### src/rtl/decoder_3x8_stream.sv
// decoder_3x8_stream: valid/ready 3-to-8 one-hot decoder with autonomous scan mode.
// Define DECODER_3X8_PARITY_EN to add even-parity checking of stream codes (in_par, err, err_cnt).
module decoder_3x8_stream #(
  parameter int DWELL_W = 8,
  parameter int WRAP_LAST = 7
) (
  input  logic               clk,
  input  logic               rst,
  input  logic               en,
  input  logic               in_valid,
  output logic               in_ready,
  input  logic [2:0]         in,
  output logic               out_valid,
  input  logic               out_ready,
  output logic [7:0]         out,
  input  logic               scan_mode,
  input  logic [DWELL_W-1:0] dwell,
  output logic               busy
`ifdef DECODER_3X8_PARITY_EN
  ,
  input  logic               in_par,
  output logic               err,
  output logic [7:0]         err_cnt
`endif
);
  typedef enum logic {STREAM, SCAN} state_t;
  state_t state;
  logic [2:0] scan_idx;
  logic [DWELL_W-1:0] dwell_cnt;
  logic slot_free, accept, par_ok, stream_load, scan_load;
  assign slot_free = !out_valid || out_ready;
  assign in_ready = en && slot_free && !scan_mode && state == STREAM;
  assign accept = in_valid && in_ready;
`ifdef DECODER_3X8_PARITY_EN
  assign par_ok = !(^{in, in_par});
`else
  assign par_ok = 1'b1;
`endif
  assign stream_load = accept && par_ok;
  // >= so a dwell shrunk below the running count fires on the next free slot
  assign scan_load = state == SCAN && en && scan_mode && slot_free && dwell_cnt >= dwell;
  assign busy = state == SCAN || out_valid;
  always_ff @(posedge clk or posedge rst)
    if (rst) begin
      out <= 8'h00;
      out_valid <= 1'b0;
      state <= STREAM;
      scan_idx <= 3'd0;
      dwell_cnt <= '0;
    end else begin
      out_valid <= stream_load || scan_load || (out_valid && !out_ready);
      if (stream_load || scan_load) out <= 8'd1 << (scan_load ? scan_idx : in);
      if (en) begin
        if (state == STREAM && scan_mode) begin
          state <= SCAN;
          scan_idx <= 3'd0;
          dwell_cnt <= '0;
        end else if (state == SCAN && !scan_mode) state <= STREAM;
        else if (scan_load) begin
          scan_idx <= (scan_idx == 3'(WRAP_LAST)) ? 3'd0 : scan_idx + 3'd1;
          dwell_cnt <= '0;
        end else if (state == SCAN && dwell_cnt < dwell) dwell_cnt <= dwell_cnt + 1'b1;
      end
    end
`ifdef DECODER_3X8_PARITY_EN
  always_ff @(posedge clk or posedge rst)
    if (rst) begin
      err <= 1'b0;
      err_cnt <= 8'h00;
    end else begin
      err <= accept && !par_ok;
      if (accept && !par_ok && err_cnt != 8'hFF) err_cnt <= err_cnt + 8'd1;
    end
`endif
endmodule

### config.mk
export PLATFORM = asap7
export DESIGN_NAME = decoder_3x8_stream
export DESIGN_NICKNAME = d
export VERILOG_FILES = /design/src/rtl/decoder_3x8_stream.sv
export SDC_FILE = /design/constraint.sdc
export NUM_CORES = 1
export LEC_CHECK = 0
export ABC_CLOCK_PERIOD_IN_PS = 403
export CAP_MARGIN = 15
export CORE_ASPECT_RATIO = 0.7
export CORE_UTILIZATION = 54
export CORNER = TC
export DETAILED_ROUTE_END_ITERATION = 10
export DONT_BUFFER_PORTS = 1
export PLACE_DENSITY_LB_ADDON = 0.25
export SLEW_MARGIN = 15
export SYNTH_ARGS = -nofsm -noshare
export SYNTH_HDL_FRONTEND = slang
export SYNTH_SLANG_ARGS = --single-unit
### constraint.sdc
# times in ps, capacitances in fF
create_clock -name clk -period 403 [get_ports clk]
set_input_delay 80.6 -clock clk [delete_from_list [all_inputs] [get_ports clk]]
set_output_delay 80.6 -clock clk [all_outputs]
set_load 0.5 [all_outputs]
# Yosys cells after proc, flatten, opt, wreduce, memory -nomap -nowiden

Cells that the tools add are included.

Register bits: 21
Logic and storage cells: 49
Output and inout bits: 11
Input bits: 17

Bitwise gates (word level): 1
Shift-type cells: 1
Reductions and logical operators: 25
Equality and inequality tests: 2
$lt $le $gt $ge: 2
$add $sub $neg: 2
Muxes and demuxes: 11

Operators with widths:

| cell                                             | count |
|---|---|
| two-way mux 8 bit                                | 4 |
| two-way mux 3 bit                                | 5 |
| logical AND 1 bit                                | 12 |
| adder 8 x 1 -> 8 bit (second input constant)     | 1 |
| >= comparator 8 bit                              | 1 |
| less-than comparator 8 bit                       | 1 |
| << shifter 1 x 3 -> 8 bit (first input constant) | 1 |
| AND reduction 3 bit                              | 2 |
| logical OR 1 bit                                 | 4 |
| nonzero test 2 bit                               | 2 |
| adder 3 x 1 -> 3 bit (second input constant)     | 1 |
| == test 3 bit (second input constant)            | 1 |
| zero test 1 bit                                  | 3 |
| nonzero test 3 bit                               | 1 |
| two-way mux 1 bit                                | 2 |
| inequality test 2 bit (second input constant)    | 1 |
| AND reduction 2 bit                              | 1 |
| inverter 1 bit                                   | 1 |

# Longest topological paths before layout

Gate-level depths: netlist of the first run.

Depth after elaboration: 8
Depth in mapped cells: 8
Gate-level depth less buffers: 6

# Least setup slack after synthesis of the first run

Ideal clock, no wire load.

Path kind: reg-to-reg
Start point: register dwell_cnt[0]
End point: register dwell_cnt[2]
Path buffers: 0
Cell stages (with the launch flop): 7
Path slack: 88.0 ps
Setup time: 20.5 ps
Required time: 382.5 ps
Arrival: 294.5 ps
Clock period less this slack: 315.0 ps
Cells stage by stage: DFFASRHQNx1 -> OA211x2 -> OR4x1 -> AOI21x1 -> OR3x1 -> AND2x4 -> AO221x2

Word-level cells in the longest chain between the ends: 5
Elaborated cells between the ends (all ways): 11
Those cells by class: 1 x add/sub; 2 x order compare; 4 x mux; 4 x reduce/logical

RTL lines:

| element                                                            | RTL line | text |
|---|---|---|
| from (decl)                                                        | 29       | `logic [DWELL_W-1:0] dwell_cnt;` |
| from (signal assigned)                                             | 62       | `end else if (state == SCAN && dwell_cnt < dwell) dwell_cnt <= dwell_cnt + 1'b1;` |
| adder 8 x 1 -> 8 bit / >= comparator 8 bit (equally long branches) | 62, 41   |  |
| two-way mux 8 bit / logical AND 1 bit (equally long branches)      | 62, 41   |  |
| two-way mux 8 bit                                                  | 59       | `else if (scan_load) begin` |
| two-way mux 8 bit                                                  | 58       | `end else if (state == SCAN && !scan_mode) state <= STREAM;` |
| two-way mux 8 bit                                                  | 54       | `if (state == STREAM && scan_mode) begin` |

Parallel ways exist; a longest one is shown, timed or not. The select of a mux whose other input is x is not followed.
A chain may end at the register's enable or synchronous reset.

# Worst setup path after layout of the first run

Ends and elaborated chain as after synthesis.

==> run_results.csv, run 1 <==
group,metric,value,unit
synthesis,ys.flop_type,"DFFASRHQNx1",
place,port_buffers,0,
clocking,clock_path_buffers,2,
final_layout,nNetsFinal,185,
synthesis,ys_ff_latch,21,
clocking,h-tree-depth,1,
sta,hold_viol_final,0,
routing,drt_iter0_markers,36,
routing,wl_m2,145,um
routing,dr_wl_m3,177,um
die,fp.dieH,7.09,um
global_routing,grt.total_usage,7.48,%
sta,period_share,85.5,%
sta,max_freq,2900,MHz
global_routing,gr-total-overflow,0,
job,drv_cap,0,
setup_path,rr_worst_depth,6,
sta,fin_skew,5.73,ps
setup_path,crit_arrival,378,ps
clocking,numCtsBuffers,3,
sta,worst_slew_pin_slew,181,ps
sta,postLayoutSetupSlackWorst,58.4,ps
routing,drc,0,
synthesis,synthCells,145,
synthesis,synth_area,20.0,um2
setup_path,startpoint,"dwell_cnt[0]",
setup_path,r2r_start,"dwell_cnt[0]",
setup_path,regToRegEndpoint,"dwell_cnt[2]",
place,gp_congestion,0.526,
routing,wl_per_cell,1.93,um
die,dieArea,65.8,um2
worst_hold_path,holdPathEnd,"state",
synthesis,yosysTopAreaCell,"DFFASRHQNx1",
setup_path,cp_max_fo,7,
sta,min_period,345,ps
status,status,"complete, no violations",
sta,relSlewSlack,43.6,%
die,die_w,9.27,um
routing,num_vias,1493,
die,io_pins,28,
routing,avgViaCountPerCell,7.35,
clocking,cts_resized,0,
synthesis,synthTopCellsByArea,"DFFASRHQNx1 (40%), AO32x1 (6.4%), INVx1 (5.9%)",
worst_hold_path,min_path_cells,1,
place,place_area,21.7,um2
place,dp_hpwl,309,um
routing,detail-route-antenna-nets,0,
clocking,path_clk_slew,40,ps
final_layout,layout_common_cells,"INVx1 (27), DFFASRHQNx1 (21), TIEHIx1 (21), AO32x1 (11), AO21x1 (9)",
clocking,clk_latency,50,ps
setup_path,ff2ff_setup_slack,58,ps
sta,final_max_slew_viol_count,0,
clocking,clock_sinks,21,
synthesis,synth-seq-area-share,39.8,%
sta,setup_tns,0,ps
power_and_ir_drop,pwr_density_cell,8130,nW/um2
synthesis,synth_top_area_share,39.8,%
final_layout,stdcell_area,22.0,um2
routing,firstDrtPassIters,3,
final_layout,final_common_cell,"INVx1",
final_layout,diodes,0,
clocking,hold_buffers,0,
clocking,cts_tree,"done",
power_and_ir_drop,ir_worst_vdd,2.41,mV
final_layout,drive_gt1_share,24.6,%
synthesis,synth.distinct_cells,34,
global_routing,grt_pass1_vias,1328,
setup_path,cp.required,436,ps
die,rows,18,
global_routing,grt_pass1_wl,627,um
routing,drt_wl_total,391,um
place,preCtsSetupSlack,65.9,ps
final_layout,area_delta_synth_final,9.98,%
worst_hold_path,hold_path.class,"input port to flip-flop",
sta,rsz0062_at_grt,"no",
die,fp.coreArea,35.2,um2
setup_path,crit_type,"flip-flop to flip-flop",
synthesis,yosysWarnings,1,
synthesis,async_flop_share,100,%
global_routing,grt_max_degree,22,
worst_hold_path,hp-start,"scan_mode",
die,start_util,56.9,%
routing,route.m4.wl,52,um
sta,finalSetupViolCount,0,
setup_path,cp-end-kind,"flip-flop",
power_and_ir_drop,leakagePower,0.0143,uW
clocking,post-cts-setup-buffers,0,
clocking,cts-root-buf,"BUFx2",
synthesis,syn_avg_cell_area,0.138,um2
setup_path,worst_setup_path_start_kind,"flip-flop",
==> stage by stage <==
step | power [uW] | util [%] | std cells | hold slack (ps)
after global placement | 149 | 61.7 | 199 | 73.7
final | 179 | 62.6 | 203 | 31.0
after detailed placement | 151 | 61.7 | 199 | 74.4
after CTS | 179 | 62.6 | 203 | 31.6
after floorplan | 146 | - | 165 | 70.6
after global routing | 186 | 62.6 | 203 | 28.2
==> area by class of cell <==
type	count	area (um2)
tie cells	21	0.919
well taps	36	1.05
flip-flops and latches	21	7.96
clock buffers	3	0.219
multi-input cells	94	10.6
fillers	193	13.2
inverters	27	1.18
clock inverters	1	0.0875
==> cell usage after synthesis, types with 2 or more instances <==
master / instances
AO33x2: 4
OR2x2: 6
AND2x2: 3
XNOR2x2: 4
OA21x2: 5
DFFASRHQNx1: 21
NAND2x1: 5
OA211x2: 5
OR4x2: 2
OR3x1: 5
NOR2x1: 6
INVx1: 27
AOI21x1: 4
AND3x1: 3
OR4x1: 3
AO32x1: 11
AO21x1: 9
MAJx2: 2
OAI21x1: 5
==> layer usage <==
layer  global-route usage [%]  part of all wire (%)  vias up
M7                          0                     0        -
M6                          0                     0        0
M5                       1.61                   3.8        0
M4                       3.83                    13       14
M3                       14.0                    45      113
M2                       17.3                    37      819
M1                          -                     -      547
==> state kept, by name (all words and copies together), names as in the netlist <==
| name | flops |
|---|---|
| dwell_cnt | 8 |
| out | 8 |
| out_valid | 1 |
| scan_idx | 3 |
| state | 1 |
==> power by group <==
part | internal (uW) | total, uW | switching, uW
registers | 67.2 | 89.5 | 22.3
logic | 31.9 | 60.5 | 28.6
clock network | 8.96 | 29.0 | 20.0
==> critical path, cell delays in order (launching register included) <==
cell,delay [ps]
DFFASRHQNx1,90
OA211x2,54
OR4x1,44
AOI21x1,31
OR3x1,46
AND2x4,30
AO221x2,31
==> kinds of logic (layout without fill, tap and decap cells) <==
logic type,count (synthesis),count (layout),share of synthesized area [%]
other,1,21,0.219
XOR/XNOR,5,5,4.08
AO/OA/AOI/OAI,49,49,29.2
adder cells (fa/ha/maj),2,2,1.31
flip-flops,21,21,39.8
AND/OR/NAND/NOR,38,38,18.3
buffers and inverters,29,31,7.07
==> how the worst max path moves through the flow <==
stage / slack, ps / endpoint
after floorplan: 88 / dwell_cnt[2]
after global placement: 72 / dwell_cnt[2]
after detailed placement: 66 / out[2]
after CTS: 59 / dwell_cnt[2]
after global routing: 48 / out[5]
final: 58 / dwell_cnt[2]
(Power assumes the default switching activity.)
==> inputs of run 2 (changes only) <==
--- a/config.mk
+++ b/config.mk
@@ -10,10 +10,12 @@
 export CORE_ASPECT_RATIO = 0.7
 export CORE_UTILIZATION = 54
 export CORNER = TC
+export CTS_BUF_LIST = BUFx16f_ASAP7_75t_R
 export DETAILED_ROUTE_END_ITERATION = 10
 export DONT_BUFFER_PORTS = 1
+export GPL_TIMING_DRIVEN = 0
 export PLACE_DENSITY_LB_ADDON = 0.25
-export SLEW_MARGIN = 15
+export SLEW_MARGIN = 40
 export SYNTH_ARGS = -nofsm -noshare
 export SYNTH_HDL_FRONTEND = slang
 export SYNTH_SLANG_ARGS = --single-unit
==> run 2 against run 1 <==
Sequential share of layout area down 1.9 points; clock power rose to 2.6 times the previous value; cell area up 5.6%; sequential cell count unchanged; worst setup slack better by 1.8 ps; cell count up 2.0%; global-route usage up 0.38 points; sequential power down 2%; worst hold slack better by 0.56 ps; largest power group unchanged.
==> run_results.csv, run 2 (same netlist as run 1, synthesis figures left out) <==
group,metric,value,unit
sta,final_max_slew_viol_count,0,
setup_path,cp.required,422,ps
global_routing,grt.total_usage,7.86,%
sta,relSlewSlack,68.4,%
setup_path,cp_max_fo,10,
sta,worst_slew_pin_slew,101,ps
routing,num_vias,1537,
clocking,path_clk_slew,12,ps
clocking,hold_buffers,0,
final_layout,area_delta_synth_final,16.1,%
sta,min_period,343,ps
global_routing,grt_max_degree,22,
final_layout,fin_cells,207,
sta,rsz0062_at_grt,"no",
clocking,numCtsBuffers,3,
setup_path,crit_arrival,362,ps
setup_path,critPathMaxStageDelay,82,ps
final_layout,seq_area,7.96,um2
routing,wl_per_cell,1.94,um
place,port_buffers,0,
sta,fin_skew,1.88,ps
clocking,post-cts-setup-buffers,0,
sta,finalSetupViolCount,0,
die,io_pins,28,
global_routing,gr-total-overflow,0,
clocking,h-tree-depth,1,
setup_path,regToRegEndpoint,"scan_idx[0]",
clocking,clk_latency,37,ps
global_routing,grt_pass1_wl,666,um
sta,hold_viol_final,0,
die,rows,18,
final_layout,multi_input_area,10.6,um2
setup_path,crit_type,"flip-flop to flip-flop",
die,die_w,9.27,um
die,start_util,56.9,%
setup_path,worst_setup_path_start_kind,"flip-flop",
final_layout,fillers,188,
final_layout,final_common_cell,"INVx1",
power_and_ir_drop,leakagePower,0.0164,uW
sta,postLayoutSetupSlackWorst,60.1,ps
clocking,cts-root-buf,"BUFx16f",
routing,drt_wl_total,401,um
setup_path,crit_chain,"OA211x2, OR4x1, AOI21x1, OAI21x1, BUFx3, NAND2x1, OA21x2",
clocking,clock_sinks,21,
clocking,cts_tree,"done",
setup_path,r2r_start,"dwell_cnt[0]",
worst_hold_path,hold_path.class,"input port to async pin",
sta,max_freq,2920,MHz
place,gp_congestion,0.497,
setup_path,ff2ff_setup_slack,60,ps
status,status,"complete, no violations",
clocking,clock_path_buffers,2,
place,dp_hpwl,308,um
setup_path,cp_top_family,"compound AO/OA/AOI/OAI gates",
die,dieArea,65.8,um2
die,fp.dieH,7.09,um
power_and_ir_drop,ir_worst_vdd,3.41,mV
place,preCtsSetupSlack,66.5,ps
routing,avgViaCountPerCell,7.43,
place,placedCellCount,201,
final_layout,diodes,0,
setup_path,rr_worst_depth,7,
sta,period_share,85.1,%
routing,drt_iter0_markers,31,
setup_path,startpoint,"dwell_cnt[0]",
job,drv_cap,0,
setup_path,slowest_stage,"DFFASRHQNx1",
final_layout,layout_common_cells,"INVx1 (28), DFFASRHQNx1 (21), TIEHIx1 (21), AO32x1 (11), AO21x1 (9)",
routing,detail-route-antenna-nets,0,
setup_path,cp-end-kind,"flip-flop",
routing,drc,0,
die,fp.coreArea,35.2,um2
final_layout,nNetsFinal,189,
setup_path,critPathBufInv,1,
final_layout,top_regs,"dwell_cnt (8), out (8), scan_idx (3)",
clocking,cts_resized,0,
power_and_ir_drop,pwr_density_cell,9960,nW/um2
global_routing,grt_pass1_vias,1421,
sta,setup_tns,0,ps
routing,firstDrtPassIters,2,
final_layout,drive_gt1_share,25.7,%
run 2: stage by stage:
stage               total power (uW)  hold WS (ps)  utilization [%]  area, um2
finish                           231          31.5             66.0       23.2
detailed placement               155          73.4             62.4       21.9
CTS                              230          52.3             65.2       22.9
global placement                 153          73.3             62.4       21.9
global route                     238          32.3             66.0       23.2
floorplan                        146          70.6                -       20.9
run 2: where the power goes:
part / internal [uW] / switching, uW / total [uW]
clock: 52.0 / 23.4 / 75.4
combinational: 35.9 / 32.2 / 68.1
sequential: 68.1 / 19.7 / 87.8
total: 156 / 75.2 / 231
run 2: how the worst max path moves through the flow:
stage / endpoint / cells past startpoint
after floorplan: dwell_cnt[2] / 6
after global placement: scan_idx[0] / 7
after detailed placement: scan_idx[0] / 7
after CTS: scan_idx[0] / 7
after global routing: dwell_cnt[7] / 6
final: scan_idx[0] / 7
run 2: cell type report:
type                    count  share of cell area, %
plain buffers               2                   1.00
clock buffers               3                   4.14
clock inverters             1                  0.188
inverters                  27                   5.08
multi-input cells          94                   45.6
flip-flops and latches     21                   34.3
well taps                  36                   4.52
tie cells                  21                   3.95
repair buffers              2                   1.26
run 2: routing by layer:
metal	GRT usage [%]	routed length, um	vias up	part of all wire, %
M1	-	-	555	-
M2	18.7	158	855	39
M3	15.1	180	111	45
M4	2.96	46	16	11
M5	1.61	15	0	3.7
M6	0	0	0	0
M7	0	0	-	0
==> inputs of run 3 (changes only) <==
--- a/config.mk
+++ b/config.mk
@@ -5,10 +5,10 @@
 export SDC_FILE = /design/constraint.sdc
 export NUM_CORES = 1
 export LEC_CHECK = 0
-export ABC_CLOCK_PERIOD_IN_PS = 403
+export ABC_AREA = 1
 export CAP_MARGIN = 15
 export CORE_ASPECT_RATIO = 0.7
-export CORE_UTILIZATION = 54
+export CORE_UTILIZATION = 60
 export CORNER = TC
 export CTS_BUF_LIST = BUFx16f_ASAP7_75t_R
 export DETAILED_ROUTE_END_ITERATION = 10
==> run 3 against run 2 <==
Combinational power rose by 17%; sequential power shrank 29%; global-route usage shrank 0.93 points; fmax fell by 5.9%; first-iteration DRC count up 35%; utilization is 3.6 points higher; critical path depth up 2; critical endpoint is now dwell_cnt[5]; largest cell class unchanged.
==> run_results.csv, run 3 <==
group,metric,value,unit
global_routing,grt_max_degree,22,
final_layout,nNetsFinal,253,
status,status,"complete, no violations",
synthesis,synth.distinct_cells,25,
routing,drt_iter0_markers,42,
clocking,h-tree-depth,1,
setup_path,r2r_start,"dwell_cnt[7]",
clocking,post-cts-setup-buffers,0,
synthesis,synthCells,209,
final_layout,top_regs,"dwell_cnt (8), out (8), scan_idx (3)",
power_and_ir_drop,pwr-share-comb,36.6,%
sta,period_share,90.4,%
clocking,path_clk_slew,11,ps
setup_path,slowest_stage,"DFFASRHQNx1",
routing,drt_wl_total,395,um
routing,dr_wl_m3,177,um
synthesis,synthTopCellsByArea,"DFFASRHQNx1 (31%), NAND2x1 (14%), OAI21x1 (11%)",
setup_path,cp_max_fo,9,
setup_path,cp.required,422,ps
sta,final_max_slew_viol_count,0,
setup_path,crit_type,"flip-flop to flip-flop",
final_layout,diodes,0,
sta,min_period,364,ps
routing,num_vias,1658,
final_layout,fillers,225,
synthesis,ys.flop_type,"DFFASRHQNx1",
clocking,cts_resized,0,
setup_path,regToRegEndpoint,"dwell_cnt[5]",
sta,hold_viol_final,0,
setup_path,critPathBufInv,1,
sta,setup_tns,0,ps
clocking,hold_buffers,0,
clocking,clk_latency,37,ps
global_routing,gr-total-overflow,0,
die,io_pins,28,
sta,whs,38.3,ps
die,start_util,61.7,%
power_and_ir_drop,seqPwrFrac,28.7,%
global_routing,grt_pass1_vias,1532,
sta,worst_slew_pin_slew,106,ps
setup_path,cp_num_cells,9,
routing,drc,0,
synthesis,ys_ff_latch,21,
synthesis,yosys-top-cells-count,"NAND2x1 (40), INVx1 (37), OAI21x1 (25), DFFASRHQNx1 (21), NOR2x1 (17)",
synthesis,yosysTopAreaCell,"DFFASRHQNx1",
sta,fin_skew,1.90,ps
die,fp.coreArea,42.0,um2
synthesis,synthMostInstantiatedCell,"NAND2x1",
routing,route.m4.wl,36,um
routing,firstDrtPassIters,3,
setup_path,critPathMaxStageDelay,79,ps
synthesis,synth_top_area_share,30.7,%
synthesis,synth_area,25.9,um2
setup_path,cp_top_family,"compound AO/OA/AOI/OAI gates",
global_routing,grt.total_usage,6.93,%
sta,relSlewSlack,67.0,%
clocking,numCtsBuffers,3,
final_layout,area_delta_synth_final,13.0,%
final_layout,drive_gt1_share,17.4,%
synthesis,async_flop_share,100,%
power_and_ir_drop,pwr_density_cell,7450,nW/um2
clocking,clock_path_buffers,2,
place,dp_hpwl,322,um
clocking,clock_sinks,21,
synthesis,syn_avg_cell_area,0.124,um2
sta,finalSetupViolCount,0,
die,dieArea,73.8,um2
setup_path,cp-end-kind,"flip-flop",
worst_hold_path,hold_path.class,"input port to async pin",
clocking,cts-root-buf,"BUFx16f",
power_and_ir_drop,p_clk_share,34.7,%
setup_path,startpoint,"dwell_cnt[7]",
setup_path,worstSetupEndpoint,"dwell_cnt[5]",
routing,wl_m2,161,um
die,fp.dieH,7.50,um
routing,detail-route-antenna-nets,0,
setup_path,worst_setup_path_start_kind,"flip-flop",
die,rows,20,
final_layout,final_common_cell,"NAND2x1",
place,port_buffers,0,
place,place_area,27.9,um2
power_and_ir_drop,ir_worst_vdd,4.36,mV
routing,avgViaCountPerCell,6.03,
final_layout,stdcell_area,29.2,um2
clocking,cts_tree,"done",
final_layout,layout_common_cells,"NAND2x1 (40), INVx1 (37), OAI21x1 (25), DFFASRHQNx1 (21), TIEHIx1 (21)",
routing,wl_per_cell,1.44,um
synthesis,yosysWarnings,1,
power_and_ir_drop,power,218,uW
sta,max_freq,2740,MHz
power_and_ir_drop,p_sw_share,34.6,%
setup_path,crit_arrival,383,ps
place,gp_congestion,0.508,
setup_path,crit_chain,"XNOR2x1, NOR2x2, NAND2x2, INVx2, AOI21x1, OAI21x1, AOI21x1, NAND2x1, NAND2x2",
global_routing,grt_pass1_wl,682,um
sta,rsz0062_at_grt,"no",
power_and_ir_drop,power.internal,142,uW
synthesis,synth-seq-area-share,30.7,%
setup_path,rr_worst_depth,9,
die,die_w,9.85,um
power_and_ir_drop,switchingPower,75.5,uW
power_and_ir_drop,leakagePower,0.0210,uW
setup_path,ff2ff_setup_slack,39,ps
final_layout,fin_util,69.7,%
job,drv_cap,0,
==> run 3: changes by cell type after synthesis, moves of 6 or more <==
cell / change
NOR2x1: +11
NAND2x1: +35
AO32x1: -11
INVx1: +10
OR2x2: -6
OAI21x1: +20
XOR2x2: +9
==> run 3: layout make-up <==
class                           instances  area, um2  area share (%)
Tap cell                               40       1.17            3.99
Multi-Input combinational cell        142       15.7            53.6
Tie cell                               21      0.919            3.14
Buffer                                  5      0.423            1.45
Sequential cell                        21       7.96            27.2
Clock inverter                          1     0.0583           0.199
Timing Repair Buffer                    2      0.292           0.997
Inverter                               40       1.79            6.13
Clock buffer                            3      0.962            3.29
==> run 3: kinds of logic after synthesis <==
group | count (synthesis) | share of synthesized area, %
simple gates | 79 | 30.0
compound gates | 47 | 20.5
buf+inv | 45 | 8.56
flops | 21 | 30.7
xor+xnor | 16 | 10.0
other cells | 1 | 0.169
==> run 3: power groups by stage <==
stage	sequential [uW]	clock [uW]	combinational [uW]
after global placement	63.1	0	78.2
after detailed placement	63.3	0	78.8
final	62.5	75.6	79.8
after global routing	63.1	78.1	83.7
after floorplan	62.4	0	73.5
after CTS	62.6	76.1	79.1
==> run 3: worst min-delay path by stage <==
| stage | startpoint | endpoint | cells past startpoint |
|---|---|---|---|
| floorplan | scan_idx[0] | scan_idx[0] | 1 |
| global placement | scan_idx[0] | scan_idx[0] | 1 |
| detailed placement | scan_idx[0] | scan_idx[0] | 1 |
| CTS | en | scan_idx[2] | 2 |
| global route | rst | out[6] | 1 |
| finish | rst | out[7] | 1 |
==> run 3: per-layer routing <==
| layer | global-route usage [%] | part of all wire [%] | vias to the layer above |
|---|---|---|---|
| M1 | - | - | 669 |
| M2 | 17.1 | 41 | 887 |
| M3 | 12.5 | 45 | 79 |
| M4 | 2.52 | 9.1 | 23 |
| M5 | 1.96 | 5.1 | 0 |
| M6 | 0 | 0 | 0 |
| M7 | 0 | 0 | - |
==> run 3: metrics by stage <==
step | cells | setup WS [ps]
global placement | 269 | 39.2
CTS | 273 | 39.0
global route | 275 | 23.9
finish | 275 | 38.6
floorplan | 229 | 66.0
detailed placement | 269 | 37.1
